==> config.mk <==
export PLATFORM = asap7
export DESIGN_NAME = song_reader
export DESIGN_NICKNAME = d
export VERILOG_FILES = /design/src/rtl/song_reader.sv
export SDC_FILE = /design/constraint.sdc
export NUM_CORES = 1
export LEC_CHECK = 0
export BUFFER_PORTS_ARGS = -buffer_cell BUFx4_ASAP7_75t_R
export CAP_MARGIN = 40
export CORE_MARGIN = 1
export CORE_UTILIZATION = 51
export CORNER = TC
export CTS_BUF_LIST = BUFx16f_ASAP7_75t_R
export CTS_CLUSTER_SIZE = 25
export DETAILED_ROUTE_END_ITERATION = 16
export GPL_TIMING_DRIVEN = 0
export PLACE_DENSITY = 0.83
export SETUP_SLACK_MARGIN = 40.0
export SYNTH_ARGS = -nofsm -noshare
export SYNTH_HDL_FRONTEND = slang
export SYNTH_SLANG_ARGS = --single-unit
export TNS_END_PERCENT = 5
==> constraint.sdc <==
# times in ps, capacitances in fF
create_clock -name clk -period 260 [get_ports clk]
set_input_delay 13 -clock clk [delete_from_list [all_inputs] [get_ports clk]]
set_output_delay 13 -clock clk [all_outputs]
set_load 10 [all_outputs]
==> src/rtl/song_reader.sv <==
// Song sequencer: walks up to 32 {note, duration} entries of the selected song
// in the song ROM and hands each one to the note player, one note at a time.
module song_reader (
  input  logic        clk,
  input  logic        reset,
  input  logic        play,
  input  logic [1:0]  song,
  input  logic        note_done,
  output logic [6:0]  rom_addr,
  input  logic [11:0] rom_data,
  output logic [5:0]  note,
  output logic [5:0]  duration,
  output logic        new_note,
  output logic        song_done
);

  typedef enum logic [2:0] {IDLE, FETCH, LOAD, NOTE, WAIT, DONE} state_t;

  state_t      r_state;
  logic [4:0]  r_note_idx;
  logic [1:0]  r_song_q;
  logic [5:0]  r_note;
  logic [5:0]  r_duration;
  logic        r_song_done;
  logic [5:0]  w_rom_dur;
  logic        w_song_same;

  assign w_rom_dur   = rom_data[5:0];
  assign w_song_same = (song == r_song_q);

  always_ff @(posedge clk) begin
    if (!reset) begin
      r_state     <= IDLE;
      r_note_idx  <= '0;
      r_note      <= '0;
      r_duration  <= '0;
      r_song_done <= 1'b0;
      r_song_q    <= song;
    end else if (!w_song_same) begin
      r_state     <= IDLE;
      r_note_idx  <= '0;
      r_note      <= '0;
      r_duration  <= '0;
      r_song_done <= 1'b0;
      r_song_q    <= song;
    end else if (play) begin
      case (r_state)
        IDLE:  r_state <= FETCH;
        FETCH: r_state <= LOAD;
        LOAD: begin
          // A zero duration marks the end of the song; the last note stays on the outputs.
          if (w_rom_dur == '0) begin
            r_state     <= DONE;
            r_song_done <= 1'b1;
          end else begin
            r_note     <= rom_data[11:6];
            r_duration <= w_rom_dur;
            r_state    <= NOTE;
          end
        end
        NOTE:  r_state <= WAIT;
        WAIT: begin
          if (note_done) begin
            if (r_note_idx == 5'd31) begin
              r_state     <= DONE;
              r_song_done <= 1'b1;
            end else begin
              r_note_idx <= r_note_idx + 5'd1;
              r_state    <= FETCH;
            end
          end
        end
        DONE:    r_state <= DONE;
        default: r_state <= IDLE;
      endcase
    end
  end

  // NOTE is only left on a play=1 edge, so this fires exactly once per note
  // even when the FSM is frozen inside NOTE.
  assign new_note  = (r_state == NOTE) && play && w_song_same;
  assign rom_addr  = {song, r_note_idx};
  assign note      = r_note;
  assign duration  = r_duration;
  assign song_done = r_song_done;

endmodule
# Word level (Yosys, flattened, before mapping)
# Index checks and enable logic that the tools add are counted.
# totals
ramBits,0
romBits,0
ff_bits,23
mem_count,0
latch_bits,0
# classes
mux,10
magnitude_cmp,0
eq_ne,11
bitwise_logic,2
div_mod_pow,0
reduce_logical,10
multipliers,0
shifts,0
addsub,1
# ops
cell,n
3-bit case mux with 6 select lines,1
3-bit two-way mux,3
"2-bit != test, second input constant",4
"3-bit by 2-bit == test with 1-bit output, second input constant",2
"3-bit == test, second input constant",2
6-bit logical NOT,1
"5-bit by 1-bit adder with 5-bit output, second input constant",1
"5-bit == test, second input constant",1
5-bit AND reduction,1
2-bit two-way mux,2
2-bit AND reduction,2
4-bit AND reduction,1
"3-bit by 1-bit == test with 1-bit output, second input constant",1
3-bit logical NOT,1
1-bit two-way mux,3
3-bit AND reduction,1
2-bit == test,1
1-bit logical AND,2
1-bit inverter,2
1-bit case mux with 2 select lines,1
2-bit nonzero test,1

# Logic depth before layout (Yosys ltp)
# Gate-level depths: netlist of the first run.
# logic_depth
word_depth,4
mapped_depth,5
ltp_nobuf,4

# Worst setup path before layout of the first run
# Ideal clock, no wire load.
# synth_timing
kind,flip-flop to flip-flop
startpoint,reg r_state[1]
endpoint,reg r_note[1] (netlist: note[1])
required_time_ps,239.9
arrival_time_ps,208.4
setup_ps,20.1
slack_ps,31.5
stages_incl_launch_ff,6
cell_sequence,DFFHQNx1 -> INVx1 -> AND3x1 -> BUFx3 -> AO21x1 -> OA211x2
# synth_between
elab_chain_cells,2
# synth_rtl
item,line_no,text
start: declaration,19,state_t r_state;
start signal: assignment,33,r_state <= IDLE;
start signal: assignment,40,r_state <= IDLE;
start signal: assignment,48,IDLE: r_state <= FETCH;
3-bit by 2-bit == test with 1-bit output,47,case (r_state)
3-bit AND reduction (no line),n/a,
end signal: assignment,56,r_note <= rom_data[11:6];
end: declaration,22,logic [5:0] r_note;
# No other way between the ends.
# A chain may end at the register's enable or synchronous reset.

# Worst setup path in the final report of the first run
# layout_timing
startpoint,reg r_state[1]
endpoint,out new_note
# layout_between
elab_chain_cells,3
# layout_rtl
item,line_no,text
3-bit by 2-bit == test with 1-bit output,81,assign new_note = (r_state == NOTE) && play && w_song_same;
1-bit logical AND (2 in series),81,
end: declaration,13,"output logic new_note,"
# No other way between the ends.

==> flow_metrics.env, run 1 <==
export IMPL_max_vdd_ir_drop_uv=8280
export IMPL_post_synth_fa_ha_maj_area_fraction=0
export IMPL_core_area_um2=30.0
export IMPL_most_used_standard_cell_by_instance_count_after_synthesis="DFFHQNx1"
export IMPL_routed_wl_m3_um=161
export IMPL_crit_reg2reg_launch="r_note_idx[1]"
export IMPL_worstSetupEndpointType="output pin"
export IMPL_grtUsageTotal=0.0726
export IMPL_numPortBuffers=37
export IMPL_hold_buffers=0
export IMPL_hold_violations=0
export IMPL_vias=1310
export IMPL_floorplan_die_width_um=7.61
export IMPL_post_synth_main_area_contributors="DFFHQNx1 (42%), OA211x2 (10%), AO21x1 (8.2%)"
export IMPL_ctsLongestPathBuffers=2
export IMPL_flow_area_growth_from_synthesis_pct=39.5
export IMPL_synthesis_yosys_warnings=1
export IMPL_finalCriticalPeriod_ps=220
export IMPL_tritoncts_num_sinks=23
export IMPL_floorplan_io_pins=39
export IMPL_synth_avg_cell_area_um2=0.127
export IMPL_maxSlewViolCount=0
export IMPL_worstHoldPathType="in2reg"
export IMPL_netlist_cell_type_count=28
export IMPL_leakage_component_of_the_power_nw=25.1
export IMPL_place_ws_ps=22.6
export IMPL_path_buf_inv=2
export IMPL_drt_wirelength_per_cell_um=1.58
export IMPL_post_synth_and_or_nand_nor_area_fraction=0.174
export IMPL_main_combinational_cell_family_by_area_after_synthesis="compound AO/OA/AOI/OAI gates"
export IMPL_grt_ovfl_total=0
export IMPL_die_height_um=7.61
export IMPL_result_of_the_run="completed"
export IMPL_primary_ff_master_synth="DFFHQNx1"
export IMPL_post_dp_hpwl_um=246
export IMPL_setup_tns_ps=0
export IMPL_timing_critical_path_cells="INVx2 -> AND4x1 -> AND3x1 -> BUFx4"
export IMPL_min_to="r_song_q[1]"
export IMPL_postRouteWirelength_um=334
export IMPL_cts_clk_slew_worst_paths_ps=11
export IMPL_fin_worst_skew_ps=1.47
export IMPL_clkLatencyLatePin_ps=36
export IMPL_vias_per_cell=6.18
export IMPL_synth_async_sr_flop_share=0
export IMPL_worst_r2r_cell_count=4
export IMPL_crit_slowest_cell="DFFHQNx1"
export IMPL_die_area_um2=57.9
export IMPL_grt_setup_unrepaired="true"
export IMPL_post_route_cells_drive_above_1_share=0.506
export IMPL_detail_route_antenna_nets=0
export IMPL_fmax_mhz=4550
export IMPL_slew_headroom=0.840
export IMPL_r2r_setup_slack_ps=41
export IMPL_yosys_area_top_type="DFFHQNx1"
export IMPL_register_area_share_after_synthesis=0.417
export IMPL_cts_max_level=1
export IMPL_cts_root_buffer="BUFx16f"
export IMPL_cts_tree="built"
export IMPL_period_share=0.846
export IMPL_fin_util=0.746
export IMPL_placementRows=20
export IMPL_remaining_drc_errors=0
export IMPL_synth_top_area_share=0.417
export IMPL_whs_path_depth=2
export IMPL_drt_initial_drc_count=28
export IMPL_worstPathMaxFanout=5
export IMPL_cts_made_buffers=3
export IMPL_rr_endpoint="r_note_idx[0]"
export IMPL_antenna_cells_inserted=0
export IMPL_synth_ff_latch_count=23
export IMPL_cp_arrival_ps=207
export IMPL_grt_pass1_vias=1308
export IMPL_routedLengthm2_um=121
export IMPL_power_density_cell_area_nw_per_um2=11300
export IMPL_synthCells=127
export IMPL_critPathLaunchType="flop"
export IMPL_setup_violations=0
export IMPL_synthesized_netlist_net_count=145
export IMPL_fin_nets=191
export IMPL_gpl_final_weighted_congestion=0.492
export IMPL_synth_xor_area_frac=0.0299
export IMPL_cp_data_required_time_ps=247
export IMPL_worstSetupPathType="reg2out"
export IMPL_grt_start_max_net_pins=14
export IMPL_critPathTopFamily="simple AND/OR/NAND/NOR gates"
export IMPL_grt_pass1_wl_um=557
export IMPL_wl_m4_um=34
export IMPL_max_cap_violations=0
export IMPL_min_from="song[1]"
export IMPL_timing_final_ws_setup_ps=40.1
export IMPL_worst_pin_slew_ps=51.3
export IMPL_area_fraction_in_compound_gates_after_synthesis=0.261
export IMPL_starting_utilization_of_the_core_area=0.535
export IMPL_netlist_top_cells_count="DFFHQNx1 (23), INVx1 (22), AO21x1 (15)"
export IMPL_synth_area_um2=16.1
export IMPL_drt_pre_antenna_iters=3
export IMPL_max_stage_delay_ps=57
==> cells by family (layout without fill, tap and decap cells) <==
group | count (synthesis) | count (layout)
simple gates | 28 | 28
compound gates | 40 | 40
flops | 23 | 23
xor+xnor | 3 | 3
buf+inv | 33 | 78
==> sequential cells by signal, summed over array words and instances (netlist names) <==
signal,count
song_done,1
r_song_q,2
note,6
r_note_idx,5
duration,6
r_state,3
==> metal layers <==
| layer | track usage | share of wire | up-vias |
|---|---|---|---|
| M1 | - | - | 525 |
| M2 | 0.147 | 0.36 | 688 |
| M4 | 0.0276 | 0.10 | 21 |
| M7 | 0 | 0 | - |
| M5 | 0.0274 | 0.048 | 0 |
| M6 | 0 | 0 | 0 |
| M3 | 0.153 | 0.48 | 76 |
==> cell usage in the layout, fill, tap and decap left out, types with 2 or more instances in the layout <==
master    synthesis  final
AND2x2            3      3
AND3x1            6      6
AND4x1            4      4
AO21x1           15     15
AO32x1            2      2
BUFx16f           0      3
BUFx2             7      6
BUFx3             3      8
BUFx4             0     37
DFFHQNx1         23     23
INVx1            22     21
INVx2             0      2
NAND2x1           3      3
NOR2x1            2      2
OA211x2          14     14
OA21x2            5      5
OR3x1             3      3
XOR2x2            2      2
==> how the worst max path moves through the flow <==
stage / endpoint / startpoint / depth (start not counted)
finish: new_note / r_state[1] / 4
global route: r_note_idx[3] / r_state[0] / 5
CTS: new_note / r_state[1] / 4
detailed placement: note[3] / r_state[1] / 5
global placement: note[3] / r_state[1] / 5
floorplan: note[1] / r_state[1] / 5
==> area by class of cell <==
| type | count | area, um2 |
|---|---|---|
| fill | 159 | 7.63 |
| inverter | 22 | 0.977 |
| clock buffer | 3 | 0.962 |
| tap | 40 | 1.17 |
| timing repair buffer | 41 | 4.13 |
| buffer | 11 | 0.933 |
| sequential | 23 | 6.71 |
| clock inverter | 1 | 0.0583 |
| multi-input combinational | 71 | 7.48 |
==> through the flow <==
step / power, mW / std cells / area [um2] / hold WS (ps)
after floorplan: 0.123 / 127 / 16.1 / 18.5
after global placement: 0.133 / 204 / 21.0 / 45.6
after detailed placement: 0.133 / 204 / 21.0 / 45.9
after CTS: 0.253 / 212 / 22.4 / 6.35
after global routing: 0.256 / 212 / 22.4 / 5.94
final: 0.252 / 212 / 22.4 / 6.12
==> power breakdown <==
group	internal [mW]	switching, mW
clock	0.0810	0.0401
sequential	0.106	0.000355
combinational	0.0132	0.0111
==> what timing repair did <==
action                     in CTS  in global routing
setup buffers                   4                  0
resized for setup               1                  0
setup endpoints to repair      11                  6
pin swaps                       0                  1
Power figures use the tool's default switching activity.
==> inputs of run 2 (changes only) <==
ABC_AREA = 1   (was unset)
CORE_UTILIZATION = 49   (was 51)
PLACE_DENSITY = 0.81   (was 0.83)
clock period = 198 ps   (was 260 ps; I/O delays follow)
==> flow_metrics.env, run 2 <==
export IMPL_floorplan_die_width_um=8.48
export IMPL_post_synth_main_area_contributors="DFFHQNx1 (33%), AOI21x1 (14%), OAI21x1 (11%)"
export IMPL_cp_arrival_ps=209
export IMPL_primary_ff_master_synth="DFFHQNx1"
export IMPL_result_of_the_run="complete, but fails checks"
export IMPL_grt_start_max_net_pins=14
export IMPL_cts_max_level=1
export IMPL_drt_wirelength_per_cell_um=1.52
export IMPL_max_vdd_ir_drop_uv=5900
export IMPL_netlist_cell_type_count=23
export IMPL_hold_violations=0
export IMPL_remaining_drc_errors=0
export IMPL_core_area_um2=39.9
export IMPL_hold_slack_ps=1.14
export IMPL_setup_violations=21
export IMPL_synth_avg_cell_area_um2=0.131
export IMPL_timing_final_ws_setup_ps=-20.7
export IMPL_fin_cells=256
export IMPL_dpl_cell_count=241
export IMPL_most_used_standard_cell_by_instance_count_after_synthesis="AOI21x1"
export IMPL_worstPathMaxFanout=3
export IMPL_finalCriticalPeriod_ps=219
export IMPL_cts_clk_slew_worst_paths_ps=13
export IMPL_crit_reg2reg_launch="r_state[1]"
export IMPL_gpl_final_weighted_congestion=0.500
export IMPL_worstSetupStartpoint="r_state[1]"
export IMPL_numPortBuffers=38
export IMPL_register_area_share_after_synthesis=0.326
export IMPL_starting_utilization_of_the_core_area=0.516
export IMPL_post_dp_hpwl_um=302
export IMPL_grtUsageTotal=0.0737
export IMPL_critPathLaunchType="flop"
export IMPL_grt_setup_unrepaired="true"
export IMPL_tritoncts_num_sinks=23
export IMPL_vias=1433
export IMPL_detail_route_antenna_nets=0
export IMPL_yosys_area_top_type="DFFHQNx1"
export IMPL_synthCells=157
export IMPL_leakage_component_of_the_power_nw=30.4
export IMPL_grt_ovfl_total=0
export IMPL_layout_cells_most_common_list="BUFx4 (35), AOI21x1 (24), DFFHQNx1 (22), INVx1 (20), OAI21x1 (20)"
export IMPL_synthesis_yosys_warnings=1
export IMPL_synth_async_sr_flop_share=0
export IMPL_worst_pin_slew_ps=67.9
export IMPL_cts_root_buffer="BUFx16f"
export IMPL_ctsLongestPathBuffers=2
export IMPL_period_share=1.10
export IMPL_drt_pre_antenna_iters=2
export IMPL_fin_worst_skew_ps=2.98
export IMPL_flow_area_growth_from_synthesis_pct=36.8
export IMPL_vias_per_cell=5.60
export IMPL_min_from="rom_data[7]"
export IMPL_cts_tree="built"
export IMPL_die_height_um=8.48
export IMPL_clkLatencyLatePin_ps=38
export IMPL_worstSetupEndpointType="output pin"
export IMPL_synth_area_um2=20.6
export IMPL_die_area_um2=72.0
export IMPL_hold_buffers=0
export IMPL_placementRows=23
export IMPL_fin_nets=229
export IMPL_power_density_cell_area_nw_per_um2=12300
export IMPL_slew_headroom=0.788
export IMPL_grt_pass1_wl_um=658
export IMPL_floorplan_io_pins=39
export IMPL_worstSetupPathType="reg2out"
export IMPL_drt_initial_drc_count=6
export IMPL_cp_data_required_time_ps=188
export IMPL_postRouteWirelength_um=388
export IMPL_cts_made_buffers=3
export IMPL_worstHoldPathType="in2reg"
export IMPL_failed_checks="setup timing"
export IMPL_layout_commonest_cell="BUFx4"
export IMPL_max_cap_violations=0
export IMPL_antenna_cells_inserted=0
export IMPL_netlist_top_cells_count="AOI21x1 (24), DFFHQNx1 (23), INVx1 (22)"
export IMPL_maxSlewViolCount=0
export IMPL_synthesized_netlist_net_count=175
export IMPL_fmax_mhz=4570
export IMPL_grt_pass1_vias=1520
export IMPL_synth_top_area_share=0.326
export IMPL_synth_ff_latch_count=23
export IMPL_post_route_cells_drive_above_1_share=0.467
==> run 2: critical path, cell delays in order (launching register included) <==
cell and delay [ps]:
DFFHQNx2 67, INVx4 18, NAND2x2 12, INVx1 9, AND5x1 38, BUFx6f 25
==> run 2: worst paths after layout <==
check        slack, ps  cells after the start           to
max                -21                      5     new_note
min                  1                      3      note[1]
max reg2reg        -20                      8  duration[2]
min reg2reg         54                      1    song_done
==> run 2: cell type report <==
cell class                 instances  area [um2]
sequential                        23        6.72
clock buffer                       3       0.962
inverter                          28        1.39
timing repair buffer              49        5.06
buffer                            11        1.18
multi-input combinational         95        11.5
fill                             219        11.7
clock inverter                     1      0.0583
tap                               46        1.34
==> run 2: routing by layer <==
metal	global-route usage	routed length, um
M4	0.0304	39
M6	0	0
M2	0.139	131
M3	0.168	209
M5	0.0169	8
M7	0	0
==> run 2: what timing repair did <==
action	in CTS	in global routing
gates resized for setup	10	1
cloned	1	0
pin swaps	6	3
setup endpoints to repair	26	27
setup buffers	10	0
==> run 2: power by group <==
part,total (mW),internal (mW),switching (mW)
registers,0.141,0.140,0.000709
clock network,0.160,0.106,0.0533
logic,0.0465,0.0196,0.0269
total,0.347,0.266,0.0809
==> run 2: cells by family after synthesis <==
group / Yosys count / share of synthesized area
DFF: 23 / 0.326
AOI/OAI and AO/OA: 48 / 0.268
buffers and inverters: 39 / 0.123
and+or+nand+nor: 42 / 0.245
xor gates and xnor gates: 5 / 0.0389
==> run 2: metrics by stage <==
stage / total power, mW / util / setup slack [ps] / area [um2] / setup TNS (ps)
2_1_floorplan: 0.172 / - / -31.5 / 20.6 / -478
3_3_place_gp: 0.188 / 0.647 / -38.9 / 25.8 / -604
3_5_place_dp: 0.189 / 0.647 / -43.3 / 25.8 / -661
4_1_cts: 0.348 / 0.706 / -18.6 / 28.2 / -258
5_1_grt: 0.354 / 0.706 / -27.6 / 28.2 / -475
6_report: 0.347 / 0.706 / -20.7 / 28.2 / -323
==> inputs of run 3 (changes only) <==
CORE_ASPECT_RATIO = 1.4   (was unset)
REMOVE_ABC_BUFFERS = 1   (was unset)
==> flow_metrics.env, run 3 (same netlist as run 2, synthesis figures left out) <==
export IMPL_slew_headroom=0.475
export IMPL_grt_pass1_vias=1533
export IMPL_worstSetupEndpointType="output pin"
export IMPL_failed_checks="setup timing"
export IMPL_cts_root_buffer="BUFx16f"
export IMPL_post_dp_hpwl_um=288
export IMPL_worst_pin_slew_ps=168
export IMPL_ctsLongestPathBuffers=2
export IMPL_layout_cells_most_common_list="BUFx4 (35), AOI21x1 (24), INVx1 (20), OAI21x1 (20), DFFHQNx1 (20)"
export IMPL_maxSlewViolCount=0
export IMPL_remaining_drc_errors=0
export IMPL_fin_nets=225
export IMPL_critPathLaunchType="flop"
export IMPL_path_buf_inv=3
export IMPL_grt_setup_unrepaired="true"
export IMPL_starting_utilization_of_the_core_area=0.500
export IMPL_floorplan_die_width_um=7.48
export IMPL_leakage_component_of_the_power_nw=29.6
export IMPL_placementRows=28
export IMPL_postRouteWirelength_um=392
export IMPL_fmax_mhz=4480
export IMPL_crit_slowest_cell="DFFHQNx2"
export IMPL_max_vdd_ir_drop_uv=9620
export IMPL_hold_violations=0
export IMPL_grt_ovfl_total=0
export IMPL_antenna_cells_inserted=0
export IMPL_setup_violations=22
export IMPL_place_ws_ps=-123
export IMPL_drt_pre_antenna_iters=2
export IMPL_die_height_um=9.67
export IMPL_numPortBuffers=38
export IMPL_flow_area_growth_from_synthesis_pct=36.5
export IMPL_floorplan_io_pins=39
export IMPL_finalCriticalPeriod_ps=223
export IMPL_timing_critical_path_cells="INVx4 -> NAND2x2 -> INVx1 -> AND5x1 -> BUFx6f"
export IMPL_max_stage_delay_ps=69
export IMPL_tritoncts_num_sinks=23
export IMPL_grtUsageTotal=0.0704
export IMPL_die_area_um2=72.3
export IMPL_cts_made_buffers=3
export IMPL_drt_wirelength_per_cell_um=1.50
export IMPL_drt_initial_drc_count=19
export IMPL_worstSetupPathType="reg2out"
export IMPL_worstPathMaxFanout=3
export IMPL_total_power_mw=0.345
export IMPL_cts_tree="built"
export IMPL_vias_per_cell=5.48
export IMPL_detail_route_antenna_nets=0
export IMPL_cp_data_required_time_ps=188
export IMPL_vias=1437
export IMPL_fin_worst_skew_ps=1.43
export IMPL_cp_arrival_ps=213
export IMPL_period_share=1.13
export IMPL_grt_pass1_wl_um=652
export IMPL_critPathTopFamily="flip-flops"
export IMPL_cts_max_level=1
export IMPL_clkLatencyLatePin_ps=37
export IMPL_core_area_um2=41.2
export IMPL_power_density_cell_area_nw_per_um2=12300
export IMPL_result_of_the_run="complete, but fails checks"
export IMPL_gpl_final_weighted_congestion=0.491
export IMPL_cts_clk_slew_worst_paths_ps=11
export IMPL_max_cap_violations=0
export IMPL_grt_start_max_net_pins=22
export IMPL_timing_final_ws_setup_ps=-25.0
export IMPL_layout_commonest_cell="BUFx4"
export IMPL_worstHoldPathType="in2reg"
export IMPL_post_route_cells_drive_above_1_share=0.471
run 3: cell types whose count changed in the layout (fill, tap and decap cells not counted), sizes merged:
| cell | change |
|---|---|
| BUF | -4 |
run 3: metal layers:
layer / GRT usage / wire [um] / vias up
M4: 0.0228 / 22 / 25
M3: 0.160 / 213 / 54
M1: - / - / 584
M5: 0.0362 / 25 / 0
M7: 0 / 0 / -
M2: 0.121 / 131 / 774
M6: 0 / 0 / 0
run 3: where the power goes:
group	switching (mW)	internal, mW
clock	0.0524	0.106
sequential	0.00152	0.140
combinational	0.0264	0.0178
run 3: worst paths after layout:
check	start	endpoint	slack [ps]	cells after the start
setup / recovery	r_state[1]	new_note	-25	5
hold / removal	song[0]	r_song_q[0]	3	2
setup reg to reg	r_state[1]	duration[0]	-23	8
hold reg to reg	song_done	song_done	55	1
run 3: per-stage QoR:
| step | hold WS, ps | TNS [ps] | instance area [um2] | cells | utilization |
|---|---|---|---|---|---|
| after floorplan | -0.706 | -1358 | 19.4 | 146 | - |
| after global placement | 24.9 | -1722 | 24.9 | 240 | 0.605 |
| after detailed placement | 25.3 | -1845 | 24.9 | 240 | 0.605 |
| after CTS | 3.20 | -382 | 28.0 | 261 | 0.680 |
| after global routing | 2.61 | -580 | 28.1 | 262 | 0.682 |
| final | 3.25 | -407 | 28.1 | 262 | 0.682 |
run 3: layout make-up:
type | instances | area, um2
inverters | 28 | 1.39
clock buffers | 3 | 0.962
flip-flops and latches | 23 | 6.75
multi-input cells | 95 | 11.6
clock inverters | 1 | 0.0583
fillers | 212 | 13.1
repair buffers | 56 | 5.73
well taps | 56 | 1.63
run 3: worst reg2reg max path, stage delays in order (launching register included):
cell,delay (ps)
DFFHQNx2,69
INVx4,20
NAND3x2,14
INVx2,11
OAI21x1,17
NOR2x2,15
BUFx6f,31
NAND2x1,16
AOI21x1,13
run 3: what timing repair did:
action	4_1_cts	5_1_grt
hold buffers	2	0
endpoints found under the setup margin	26	27
setup buffers	15	1
pin swaps	7	5
endpoints found under the hold margin	2	0
gates resized for setup	14	1
